$ cat config.mk
export PLATFORM = asap7
export DESIGN_NAME = cpu_ctrl_fsm
export DESIGN_NICKNAME = d
export VERILOG_FILES = /design/src/rtl/cpu_ctrl_fsm.sv
export SDC_FILE = /design/constraint.sdc
export NUM_CORES = 1
export LEC_CHECK = 0
export BUFFER_PORTS_ARGS = -buffer_cell BUFx2_ASAP7_75t_R
export CORE_ASPECT_RATIO = 0.6
export CORE_UTILIZATION = 47
export CORNER = BC
export CTS_CLUSTER_DIAMETER = 20
export DETAILED_ROUTE_END_ITERATION = 8
export PLACE_DENSITY_LB_ADDON = 0.1
export SLEW_MARGIN = 20
export SYNTH_ARGS = -nofsm -noshare
export SYNTH_HDL_FRONTEND = slang
export SYNTH_SLANG_ARGS = --single-unit
$ cat constraint.sdc
# times in ps, capacitances in fF
create_clock -name clk -period 170 [get_ports clk]
set_input_delay 8.5 -clock clk [delete_from_list [all_inputs] [get_ports clk]]
set_output_delay 8.5 -clock clk [all_outputs]
set_load 5 [all_outputs]
$ cat src/rtl/cpu_ctrl_fsm.sv
// cpu_ctrl_fsm: Moore controller that sequences fetch, decode, execute,
// write-back and LDR/STR memory access for the simple RISC datapath.
// One instruction is in flight at a time; the IR is held after IF2.
//
// state    | meaning
// ---------+--------------------------------------------------------
// RST      | reset, PC forced to 0
// IF1      | instruction fetch, address from PC
// IF2      | instruction fetch, IR load
// UPD_PC   | PC <= PC + 1
// DECODE   | branch on {opcode,op}
// WR_IMM   | Rn <= sximm8
// GET_A    | A <= Rn
// GET_B    | B <= Rm
// EXEC     | C <= ALU result, or status flags for CMP
// WR_REG   | Rd <= C
// ADDR     | C <= Rn + sximm5 (effective address)
// LD_ADDR  | data address register <= C
// MEM_RD   | memory read, address from data address register
// LDR_WB   | Rd <= mdata
// STR_B    | B <= Rd
// STR_C    | C <= 0 + B (store data)
// STR_WR   | memory write
// HALT     | stopped until reset
module cpu_ctrl_fsm #(
  parameter logic [1:0] MEM_NONE  = 2'b00,
  parameter logic [1:0] MEM_READ  = 2'b01,
  parameter logic [1:0] MEM_WRITE = 2'b10
) (
  input  logic       clk,
  input  logic       reset_n,
  input  logic [2:0] opcode,
  input  logic [1:0] op,
  output logic [2:0] nsel,
  output logic       loada,
  output logic       loadb,
  output logic       loadc,
  output logic       loads,
  output logic       asel,
  output logic       bsel,
  output logic [1:0] vsel,
  output logic       write,
  output logic       load_ir,
  output logic       load_pc,
  output logic       reset_pc,
  output logic       addr_sel,
  output logic       load_addr,
  output logic [1:0] mem_cmd,
  output logic       halted
);

  typedef enum logic [4:0] {
    S_RST     = 5'd0,
    S_IF1     = 5'd1,
    S_IF2     = 5'd2,
    S_UPD_PC  = 5'd3,
    S_DECODE  = 5'd4,
    S_WR_IMM  = 5'd5,
    S_GET_A   = 5'd6,
    S_GET_B   = 5'd7,
    S_EXEC    = 5'd8,
    S_WR_REG  = 5'd9,
    S_ADDR    = 5'd10,
    S_LD_ADDR = 5'd11,
    S_MEM_RD  = 5'd12,
    S_LDR_WB  = 5'd13,
    S_STR_B   = 5'd14,
    S_STR_C   = 5'd15,
    S_STR_WR  = 5'd16,
    S_HALT    = 5'd17
  } state_t;

  state_t     state, state_nxt;
  logic [4:0] instr;
  // Instruction class is latched in DECODE so EXEC/LD_ADDR outputs and
  // branches depend only on registered state (keeps the machine Moore).
  logic       is_cmp, is_mov_reg, is_str;

  assign instr = {opcode, op};

  // State register with asynchronous reset to RST.
  always_ff @(posedge clk or negedge reset_n) begin
    if (!reset_n) state <= S_RST;
    else          state <= state_nxt;
  end

  // Capture the instruction class while in DECODE.
  always_ff @(posedge clk or negedge reset_n) begin
    if (!reset_n) begin
      is_cmp     <= 1'b0;
      is_mov_reg <= 1'b0;
      is_str     <= 1'b0;
    end else if (state == S_DECODE) begin
      is_cmp     <= (instr == 5'b101_01);
      is_mov_reg <= (instr == 5'b110_00);
      is_str     <= (instr == 5'b100_00);
    end
  end

  // Next-state logic; unreachable encodings fall back to RST.
  always_comb begin
    state_nxt = S_RST;
    case (state)
      S_RST:     state_nxt = S_IF1;
      S_IF1:     state_nxt = S_IF2;
      S_IF2:     state_nxt = S_UPD_PC;
      S_UPD_PC:  state_nxt = S_DECODE;
      S_DECODE: begin
        casez (instr)
          5'b110_10: state_nxt = S_WR_IMM;
          5'b110_00: state_nxt = S_GET_B;
          5'b101_??: state_nxt = S_GET_A;
          5'b011_00: state_nxt = S_GET_A;
          5'b100_00: state_nxt = S_GET_A;
          5'b111_??: state_nxt = S_HALT;
          default:   state_nxt = S_IF1;
        endcase
      end
      S_WR_IMM:  state_nxt = S_IF1;
      S_GET_A:   state_nxt = (instr == 5'b011_00 || instr == 5'b100_00) ? S_ADDR : S_GET_B;
      S_GET_B:   state_nxt = S_EXEC;
      S_EXEC:    state_nxt = is_cmp ? S_IF1 : S_WR_REG;
      S_WR_REG:  state_nxt = S_IF1;
      S_ADDR:    state_nxt = S_LD_ADDR;
      S_LD_ADDR: state_nxt = is_str ? S_STR_B : S_MEM_RD;
      S_MEM_RD:  state_nxt = S_LDR_WB;
      S_LDR_WB:  state_nxt = S_IF1;
      S_STR_B:   state_nxt = S_STR_C;
      S_STR_C:   state_nxt = S_STR_WR;
      S_STR_WR:  state_nxt = S_IF1;
      S_HALT:    state_nxt = S_HALT;
      default:   state_nxt = S_RST;
    endcase
  end

  // Moore outputs decoded from the current state.
  always_comb begin
    nsel      = 3'b000;
    loada     = 1'b0;
    loadb     = 1'b0;
    loadc     = 1'b0;
    loads     = 1'b0;
    asel      = 1'b0;
    bsel      = 1'b0;
    vsel      = 2'b00;
    write     = 1'b0;
    load_ir   = 1'b0;
    load_pc   = 1'b0;
    reset_pc  = 1'b0;
    addr_sel  = 1'b0;
    load_addr = 1'b0;
    mem_cmd   = MEM_NONE;
    halted    = 1'b0;
    case (state)
      S_RST: begin
        reset_pc = 1'b1;
        load_pc  = 1'b1;
      end
      S_IF1: begin
        addr_sel = 1'b1;
        mem_cmd  = MEM_READ;
      end
      S_IF2: begin
        addr_sel = 1'b1;
        mem_cmd  = MEM_READ;
        load_ir  = 1'b1;
      end
      S_UPD_PC: load_pc = 1'b1;
      S_WR_IMM: begin
        nsel  = 3'b001;
        vsel  = 2'b10;
        write = 1'b1;
      end
      S_GET_A: begin
        nsel  = 3'b001;
        loada = 1'b1;
      end
      S_GET_B: begin
        nsel  = 3'b100;
        loadb = 1'b1;
      end
      S_EXEC: begin
        loads = is_cmp;
        loadc = !is_cmp;
        asel  = is_mov_reg;
      end
      S_WR_REG: begin
        nsel  = 3'b010;
        write = 1'b1;
      end
      S_ADDR: begin
        bsel  = 1'b1;
        loadc = 1'b1;
      end
      S_LD_ADDR: load_addr = 1'b1;
      S_MEM_RD:  mem_cmd = MEM_READ;
      S_LDR_WB: begin
        mem_cmd = MEM_READ;
        nsel    = 3'b010;
        vsel    = 2'b11;
        write   = 1'b1;
      end
      S_STR_B: begin
        nsel  = 3'b010;
        loadb = 1'b1;
      end
      S_STR_C: begin
        asel  = 1'b1;
        loadc = 1'b1;
      end
      S_STR_WR: mem_cmd = MEM_WRITE;
      S_HALT:   halted = 1'b1;
      default: ;
    endcase
  end

endmodule
==> results of run 1 <==
cell usage after synthesis (3+ instances only):
cell / count / area, sq um
INVx1: 14 / 0.612
NOR2x1: 8 / 0.700
AND2x2: 10 / 0.875
BUFx2: 3 / 0.219
AND3x1: 8 / 0.700
OAI21x1: 3 / 0.350
AND4x1: 5 / 0.510
OR3x1: 6 / 0.525
AO21x1: 14 / 1.22
NAND2x1: 7 / 0.612
DFFASRHQNx1: 8 / 3.03
OA21x2: 4 / 0.408
logic make-up after synthesis:
family / after synthesis / synth area share
AO/OA/AOI/OAI: 29 / 0.235
XOR/XNOR: 1 / 0.0127
buffers and inverters: 22 / 0.107
flip-flops: 8 / 0.241
other: 1 / 0.00348
AND/OR/NAND/NOR: 52 / 0.401
worst max-delay path, cell delays in order, from the launching register on:
cell and delay, ps:
DFFASRHQNx1 53, BUFx3 21, NOR2x2 8, BUFx6f 13
AND3x1 22, AO21x1 15, BUFx3 17
per-stage QoR:
| step | setup WS [ps] | area, sq um | setup TNS [ps] | util | total power, mW |
|---|---|---|---|---|---|
| after floorplan | 1.04 | 12.9 | 0 | - | 0.576 |
| after global placement | 5.55 | 16.3 | 0 | 0.648 | 0.715 |
| after detailed placement | 2.65 | 16.3 | 0 | 0.648 | 0.718 |
| after CTS | -12.0 | 18.5 | -122 | 0.739 | 0.884 |
| after global routing | -21.3 | 20.9 | -246 | 0.832 | 1.07 |
| final | -17.8 | 20.9 | -153 | 0.832 | 1.04 |
worst max path at each step:
stage	endpoint	slack (ps)	cells past startpoint
detailed placement	mem_cmd[1]	3	6
finish	loadb	-18	6
global placement	mem_cmd[1]	6	6
CTS	mem_cmd[1]	-12	6
global route	loadb	-21	6
floorplan	is_str	1	5
final cells by class:
class                   instances  area share
repair buffers                 67       0.317
flip-flops and latches          8       0.145
tie cells                       8      0.0168
multi-input cells              82       0.433
well taps                      28      0.0391
clock buffers                   3      0.0105
inverters                      16      0.0384
what timing repair did:
action / 4_1_cts / 5_1_grt
resized for setup: 23 / 32
pin swaps: 7 / 16
hold endpoints to repair: 8 / 0
setup buffers: 12 / 14
setup endpoints to repair: 20 / 23
hold buffers: 3 / 0
metal layers:
metal	vias to the layer above	routed length, microns	global-route usage
M2	749	142	0.187
M5	0	12	0.0219
M4	19	50	0.0188
M6	0	0	0
M7	-	0	0
M3	142	201	0.158
M1	526	-	-
power by group through the flow:
stage	clock [mW]	combinational, mW	sequential, mW
3_5_place_dp	0	0.601	0.117
3_3_place_gp	0	0.598	0.116
6_report	0.0485	0.881	0.115
2_1_floorplan	0	0.470	0.106
4_1_cts	0.0471	0.724	0.113
5_1_grt	0.0518	0.901	0.116
==> results.md, run 1 <==
* Final Max Slew Viols at 0
* Final WL at 407 microns
* Number of remaining DRC errors at 0
* Primary FF master, synth: DFFASRHQNx1
* Multi-input gate area at around 9.0 sq um
* Clock Sinks at 8
* Sequential Area at 3.03 sq um
* Reg-to-reg startpoint: state[2]
* Synthesized area at approximately 13 sq um
* Pwr/cell area at 50000 mW/mm^2
* Clk buf depth at 2
* Worst Hold Slack at 8.28 ps
* Sequential area share after synthesis at 0.241
* Drt wl/cell at 1.92 microns
* Final hold violations at 0
* CTS tree: done
* Worst hold start: opcode[1]
* Area Growth Syn to Fin at 65.9%
* Diode count at 0
* First-pass detailed-route iteration total at 4
* Nets at 193
* Peak supply drop at 10.1 mV
* Clock Power Share at 0.046
* Die Ht at 6.01 microns
* Share of power burned in combinational logic at 0.844
* Hold endpoint: is_str
* Slew HR at 0.875
* Max Freq at between 5000 and 6000 MHz
* Actual slew at the worst max-slew pin at 40.1 ps
* Synthesized area per cell at roughly 0.11 sq um
* Yosys warnings at 1
* GRT Total Usage at 0.0796
* Layout cell share with drive strength beyond 1 at 0.576
* Worst path required time at 162 ps
* Hold crit path type: input pin to flop
* Worst R2R End: is_str
* Vias at 1436
* Most common cell after layout, fill and taps aside: BUFx3
* Max reg flops at 5
* Outcome: complete, but fails checks
* Worst setup SP type: flop
* First-pass GRT wire length at 531 microns
* Chip width at slightly below 9 microns
* Vias in the first global route at 1195
* Clock Latency Late Sink at about 28 ps
* Min-Delay Path Depth at 3
* Min Tclk post-route at 188 ps
* Final setup vio count at 21
* Fill cells at 116
* Placeable Area at 25.1 sq um
* Die area at 52.1 sq um
* Worst setup path class: flop to primary output
* Largest net degree at the start of global routing at 9
* Crit path launch: state[1]
* Largest Register: state
* Sw frac at 0.460
* Via/cell ratio at 6.77
* Starting Density at 0.501
* Period utilization at 1.10
* Std-Cell Rows at 14
* Post-route ant nets at 0
* Final std cells w/o fill at 212
* Most frequent cells in the layout: BUFx3 (43), AO21x1 (14), BUFx2 (13), INVx1 (12), BUFx6f (12)
* Post-Syn Instances at 113
* Gr ovfl total at 0
* Psw at slightly below 0.5 mW
* Leakage at between 15 and 20 nW
* Buffers on Ports at 26
* Design internal power at 0.564 mW
* Failing checks: setup timing
* Root Driver: BUFx2
* DPL Wire Length at 254 microns
* Num CTS Buffers at 3
* #FFs+latches synth at 8
* RSZ-0062 raised after global routing: true
* Seq pwr share at 0.110
* Post-route setup slack at -17.8 ps
* H-tree Lvls at 1
* Placed Cells incl. Taps at 181
* Worst Skew at 1.57 ps
* Reg2reg setup slack at -5 ps
* Distinct cells, synth at 30
* # IOs at 27
* Reg2reg path depth at 6
* Asr flop ratio synth at 1.00
* Number of max-cap violations at 0
* Crit path DAT at 179 ps
* Reg clk slew, reported paths at 11 ps
* GP Congestion at around 0.49
* Worst Setup End Kind: primary output
* CP Max Fanout at 4
* Drt initial violations at 20
Power figures use the tool's default switching activity.
==> run 2: changes to the inputs <==
Settings changed: CORE_ASPECT_RATIO 0.6 to not set, CORE_UTILIZATION 47 to 57.
Clock period 170 ps to 244 ps, I/O delays scaled along.
==> run 2 against run 1 <==
- the run now ends clean
- worst hold slack got worse by 5.6 ps
- critical path depth shrank 1
- combinational power fell by 58%
- clock skew is essentially flat
- setup slack gained 43 ps
- final area is 24% lower
- die area fell by 14%
- critical endpoint is now mem_cmd[1]
==> results.md, run 2 (synthesis results as in run 1) <==
* Drt initial violations at 35 (was 20)
* Reg clk slew, reported paths at 11 ps (about the same)
* Final hold violations at 0 (unchanged)
* Psw at 0.259 mW (was 0.480 mW)
* Via/cell ratio at 6.52 (was 6.77)
* Post-CTS setup buffer count at 0 (was 12)
* Diode count at 0 (unchanged)
* Crit path DAT at 207 ps (was 179 ps)
* Reg-to-reg startpoint: state[3] (was state[2])
* Vias in the first global route at 1089 (was 1195)
* M2 Routed Length at 95 microns (was 142 microns)
* Peak supply drop at 10.8 mV (was 10.1 mV)
* Min Tclk post-route at approximately 220 ps
* Largest Register: state (unchanged)
* Die Ht at 6.70 microns (was 6.01 microns)
* RSZ-0062 raised after global routing: false (was true)
* CP Max Fanout at 11 (was 4)
* Outcome: complete, no violations (was complete, but fails checks)
* Worst path required time at 232 ps (was 162 ps)
* Leakage at 9.35 nW (was 15.8 nW)
* Actual slew at the worst max-slew pin at 78.4 ps (was 40.1 ps)
* Nets at 157 (was 193)
* Die area at 44.9 sq um (was 52.1 sq um)
* Crit path launch: state[3] (was state[1])
* Final WL at 279 microns (was 407 microns)
* Clock Power Share at 0.067 (was 0.046)
* DPL Wire Length at 222 microns (was 254 microns)
* Std-Cell Rows at 17 (was 14)
* Number of remaining DRC errors at 0 (unchanged)
* Hold crit path type: input pin to async pin (was input pin to flop)
* Sum of negative setup slack at 0 ps (was -153 ps)
* Final std cells w/o fill at 182 (was 212)
* Period utilization at 0.899
* Clk buf depth at 2 (unchanged)
* Placed Cells incl. Taps at 177 (was 181)
* Num CTS Buffers at 3 (unchanged)
* Largest net degree at the start of global routing at 14 (was 9)
* Clock Sinks at 8 (unchanged)
* Pwr/cell area at 31300 mW/mm^2 (was 50000 mW/mm^2)
* Clock Latency Late Sink at 28 ps (about the same)
* Share of power burned in combinational logic at 0.745 (was 0.844)
* Design internal power at 0.236 mW (was 0.564 mW)
* Seq pwr share at 0.188 (was 0.110)
* First-pass detailed-route iteration total at 2 (was 4)
* Max Freq at 4560 MHz
* Post-route setup slack at 24.8 ps (was -17.8 ps)
* Buffers on Ports at 26 (unchanged)
* First-pass GRT wire length at 462 microns (was 531 microns)
* Root Driver: BUFx2 (unchanged)
* Worst setup path class: flop to primary output (unchanged)
* Starting Density at 0.590 (was 0.501)
* Max reg flops at 5 (unchanged)
* Gr ovfl total at 0 (unchanged)
* Post-route ant nets at 0 (unchanged)
* Slew HR at 0.755 (was 0.875)
* Worst Skew at 1.59 ps (was 1.57 ps)
* Worst Setup End Kind: primary output (unchanged)
* Final core occ at 0.741 (was 0.832)
* Cts hold-fix bufs at 2 (was 3)
* Final Max Slew Viols at 0 (unchanged)
* Vias at 1187 (was 1436)
* Sw frac at 0.524 (was 0.460)
* Wire length on M3 at 134 microns (was 201 microns)
* Post_cts resized at 0 (was 23)
* CTS tree: done (unchanged)
* Worst setup SP type: flop (unchanged)
* GP Congestion at 0.543 (was 0.489)
* Placeable Area at 21.3 sq um (was 25.1 sq um)
* GRT Total Usage at 0.0811 (was 0.0796)
* H-tree Lvls at 1 (unchanged)
* Most common cell after layout, fill and taps aside: BUFx2 (was BUFx3)
* Chip width at 6.70 microns (was 8.68 microns)
* M4 WL at 37 microns (was 50 microns)
* Most frequent cells in the layout: BUFx2 (31), INVx1 (14), AO21x1 (14), AND2x2 (10) (was BUFx3 (43), AO21x1 (14), BUFx2 (13), INVx1 (12), BUFx6f (12))
* # IOs at 27 (unchanged)
* Worst slack, placed at 50.8 ps (was 2.65 ps)
* Layout cell share with drive strength beyond 1 at 0.399 (was 0.576)
* Final setup vio count at 0 (was 21)
* Number of max-cap violations at 0 (unchanged)
* Drt wl/cell at 1.53 microns (was 1.92 microns)
* Area Growth Syn to Fin at 25.6% (was 65.9%)
run 2: cell types whose count changed in the layout (fill, tap and decap cells not counted), sizes merged:
| cell | before | now |
|---|---|---|
| BUF | 70 | 34 |
run 2: metal layers:
metal	vias up	GRT usage	share of wire
M7	-	0	0
M6	0	0	0
M5	0	0.0358	0.039
M4	20	0.0185	0.13
M3	102	0.159	0.48
M2	611	0.184	0.34
M1	454	-	-
run 2: critical path: stages, from the launching register on:
cell         delay (ps)
DFFASRHQNx1          70
AND2x4               29
NAND2x1              17
NOR2x1               20
AND2x2               21
BUFx2                19
run 2: path summary, 6_finish.rpt:
| kind | to | slack (ps) | cells past startpoint |
|---|---|---|---|
| max | mem_cmd[1] | 25 | 5 |
| min | state[1] | 3 | 3 |
| max reg2reg | state[0] | 46 | 5 |
| min reg2reg | is_str | 41 | 1 |
| max in group asynchronous | is_str | 229 | 3 |
| min in group clk | is_str | 10 | 3 |
run 2: cell type report:
class	count	area, sq um
clock buffers	3	0.219
tie cells	8	0.350
inverters	16	0.744
well taps	34	0.991
fillers	131	5.51
multi-input cells	82	8.16
repair buffers	31	2.30
flip-flops and latches	8	3.03
run 2: stage by stage:
step	hold WS (ps)	cell area [sq um]	power [mW]
global route	3.60	15.8	0.510
finish	2.71	15.8	0.495
detailed placement	17.4	15.4	0.461
floorplan	-4.70	12.9	0.402
CTS	3.09	15.8	0.494
global placement	17.5	15.4	0.458
run 2: power groups by stage:
stage | Combinational [mW] | Sequential (mW) | Clock [mW]
2_1_floorplan | 0.328 | 0.0738 | 0
3_3_place_gp | 0.364 | 0.0934 | 0
3_5_place_dp | 0.366 | 0.0942 | 0
4_1_cts | 0.368 | 0.0933 | 0.0331
5_1_grt | 0.380 | 0.0945 | 0.0347
6_report | 0.369 | 0.0932 | 0.0330
==> run 3: changes to the inputs <==
==> constraint.sdc (replaced) <==
# times in ps, capacitances in fF
create_clock -name clk -period 244 [get_ports clk]
set_input_delay 48.8 -clock clk [delete_from_list [all_inputs] [get_ports clk]]
set_output_delay 48.8 -clock clk [all_outputs]
set_load 5 [all_outputs]
==> run 3 against run 2 <==
- sequential power shrank 18%
- clock power shrank 2%
- non-clock buffer count grew 4
- clock skew grew 0.22 ps
- first-iteration DRC count shrank 43%
- final cell count grew 2.2%
- critical path depth is the same
- die area is the same
- highest routed layer unchanged
==> results.md, run 3 (synthesis results as in run 1) <==
* Clock Latency Late Sink at 27 ps (was 28 ps)
* Placeable Area at 21.3 sq um (unchanged)
* Cts hold-fix bufs at 0 (was 2)
* Chip width at 6.70 microns (unchanged)
* Gr ovfl total at 0 (unchanged)
* Worst Setup End Kind: primary output (unchanged)
* Slew HR at 0.831 (was 0.755)
* Max Freq at 4290 MHz (was 4560 MHz)
* # IOs at 27 (unchanged)
* Final hold violations at 0 (unchanged)
* Largest net degree at the start of global routing at 12 (was 14)
* Outcome: complete, no violations (unchanged)
* First-pass detailed-route iteration total at 2 (unchanged)
* Vias at 1233 (was 1187)
* CP Max Fanout at 6 (was 11)
* Post-route setup slack at 11.1 ps (was 24.8 ps)
* Reg-to-reg startpoint: state[3] (unchanged)
* Reg2reg path depth at 5 (unchanged)
* Worst R2R End: is_str (was state[0])
* Nets at 161 (was 157)
* Clk buf depth at 2 (unchanged)
* Reg2reg setup slack at 53 ps (was 46 ps)
* Slowest-stage cell, CP: DFFASRHQNx1 (unchanged)
* Crit path DAT at 184 ps (was 207 ps)
* Most frequent cells in the layout: BUFx2 (29), INVx1 (14), AO21x1 (14), AND2x2 (10) (was BUFx2 (31), INVx1 (14), AO21x1 (14), AND2x2 (10))
* Worst path required time at 195 ps (was 232 ps)
* Layout cell share with drive strength beyond 1 at 0.414 (was 0.399)
* Starting Density at 0.590 (unchanged)
* Pwr/cell area at 32300 mW/mm^2 (was 31300 mW/mm^2)
* Max reg flops at 5 (unchanged)
* Die area at 44.9 sq um (unchanged)
* Crit-path cells: AND2x4 > NAND2x1 > NOR2x1 > AND2x2 > BUFx2 (unchanged)
* Die Ht at 6.70 microns (unchanged)
* Number of max-cap violations at 0 (unchanged)
* Crit path launch: state[3] (unchanged)
* Worst setup SP type: flop (unchanged)
* H-tree Lvls at 1 (unchanged)
* Largest Register: state (unchanged)
* Clock Sinks at 8 (unchanged)
* Power Total at 0.527 mW (was 0.495 mW)
* M2 Routed Length at 106 microns (was 95 microns)
* Via/cell ratio at 6.63 (was 6.52)
* Worst slack, placed at 31.7 ps (was 50.8 ps)
* Final WL at 311 microns (was 279 microns)
* Leakage at 10.1 nW (was 9.35 nW)
* Worst setup path class: flop to primary output (unchanged)
* Top delay family on crit path: simple AND/OR/NAND/NOR gates (unchanged)
* Final core occ at 0.765 (was 0.741)
* Std-Cell Rows at 17 (unchanged)
* Fill cells at 143 (was 131)
* Final Max Slew Viols at 0 (unchanged)
* M4 WL at 37 microns (unchanged)
* GRT Total Usage at 0.0860 (was 0.0811)
* Post-route ant nets at 0 (unchanged)
* Worst Skew at 1.82 ps (was 1.59 ps)
* First-pass GRT wire length at 486 microns (was 462 microns)
* Peak supply drop at 10.2 mV (was 10.8 mV)
* Root Driver: BUFx2 (unchanged)
* Design area at 16.3 sq um (was 15.8 sq um)
* Min Tclk post-route at 233 ps (was 219 ps)
* Diode count at 0 (unchanged)
* Placed Area at 15.8 sq um (was 15.4 sq um)
* CP endpoint: halted (was mem_cmd[1])
* Worst Path Buf+Inv at 1 (unchanged)
* Num CTS Buffers at 3 (unchanged)
* Reg clk slew, reported paths at 12 ps (was 11 ps)
* Drt wl/cell at 1.67 microns (was 1.53 microns)
* Drt initial violations at 20 (was 35)
* CTS tree: done (unchanged)
* GP Congestion at 0.524 (was 0.543)
* Max incr delay on CP at 58 ps (was 70 ps)
* Period utilization at 0.955 (was 0.899)
* Final setup vio count at 0 (unchanged)
* Area Growth Syn to Fin at 29.5% (was 25.6%)
* Levels on crit path at 5 (unchanged)
* Actual slew at the worst max-slew pin at 54.2 ps (was 78.4 ps)
* DPL Wire Length at 248 microns (was 222 microns)
* Sum of negative setup slack at 0 ps (unchanged)
* Number of remaining DRC errors at 0 (unchanged)
* Vias in the first global route at 1126 (was 1089)
* Wire length on M3 at 154 microns (was 134 microns)
* Most common cell after layout, fill and taps aside: BUFx2 (unchanged)
* Buffers on Ports at 26 (unchanged)
* Hold crit path type: input pin to async pin (unchanged)
* RSZ-0062 raised after global routing: false (unchanged)
-- run 3: cell types whose count changed in the layout (fill, tap and decap cells not counted), sizes merged --
| cell | change |
|---|---|
| BUF | +4 |
-- run 3: cell type report --
| cell class | instances | area, sq um | share of cell area |
|---|---|---|---|
| multi-input cells | 82 | 8.16 | 0.501 |
| flip-flops and latches | 8 | 3.03 | 0.186 |
| repair buffers | 35 | 2.80 | 0.172 |
| well taps | 34 | 0.991 | 0.0608 |
| inverters | 16 | 0.744 | 0.0456 |
| tie cells | 8 | 0.350 | 0.0215 |
| clock buffers | 3 | 0.219 | 0.0134 |
-- run 3: power breakdown --
group	leakage [nW]	switching, mW	internal [mW]
Sequential	0.847	0.0146	0.0617
Combinational	9.07	0.239	0.180
Clock	0.130	0.0160	0.0164
Total	10.1	0.269	0.258
-- run 3: stage by stage --
step           hold WS [ps]  std cells
2_1_floorplan          31.9        120
3_3_place_gp           38.2        181
3_5_place_dp           37.7        181
4_1_cts                18.0        184
5_1_grt                17.6        186
6_report               18.7        186
-- run 3: routing by layer --
layer,part of all wire,vias up,global-route usage
M7,0,-,0
M3,0.50,101,0.179
M2,0.34,653,0.183
M4,0.12,17,0.0350
M6,0,0,0
M5,0.039,0,0.0229
M1,-,462,-
-- run 3: worst min path at each step --
stage,from,to,slack (ps),cells past startpoint
floorplan,reset_n,is_cmp,32,0
global placement,is_str,is_str,38,1
detailed placement,is_str,is_str,38,1
CTS,reset_n,state[1],18,1
global route,reset_n,state[1],18,1
finish,reset_n,state[1],19,1
-- run 3: repair_timing --
action	in CTS	in global routing
setup buffers	0	2
endpoints found under the setup margin	0	5
hold endpoints to repair	0	0
gates resized for setup	0	0
-- run 3: worst register-to-register path, stage by stage (launching register included) --
cell,delay [ps]
DFFASRHQNx1,58
BUFx3,26
AND5x2,41
INVx3,9
OR5x1,37
OAI21x1,7
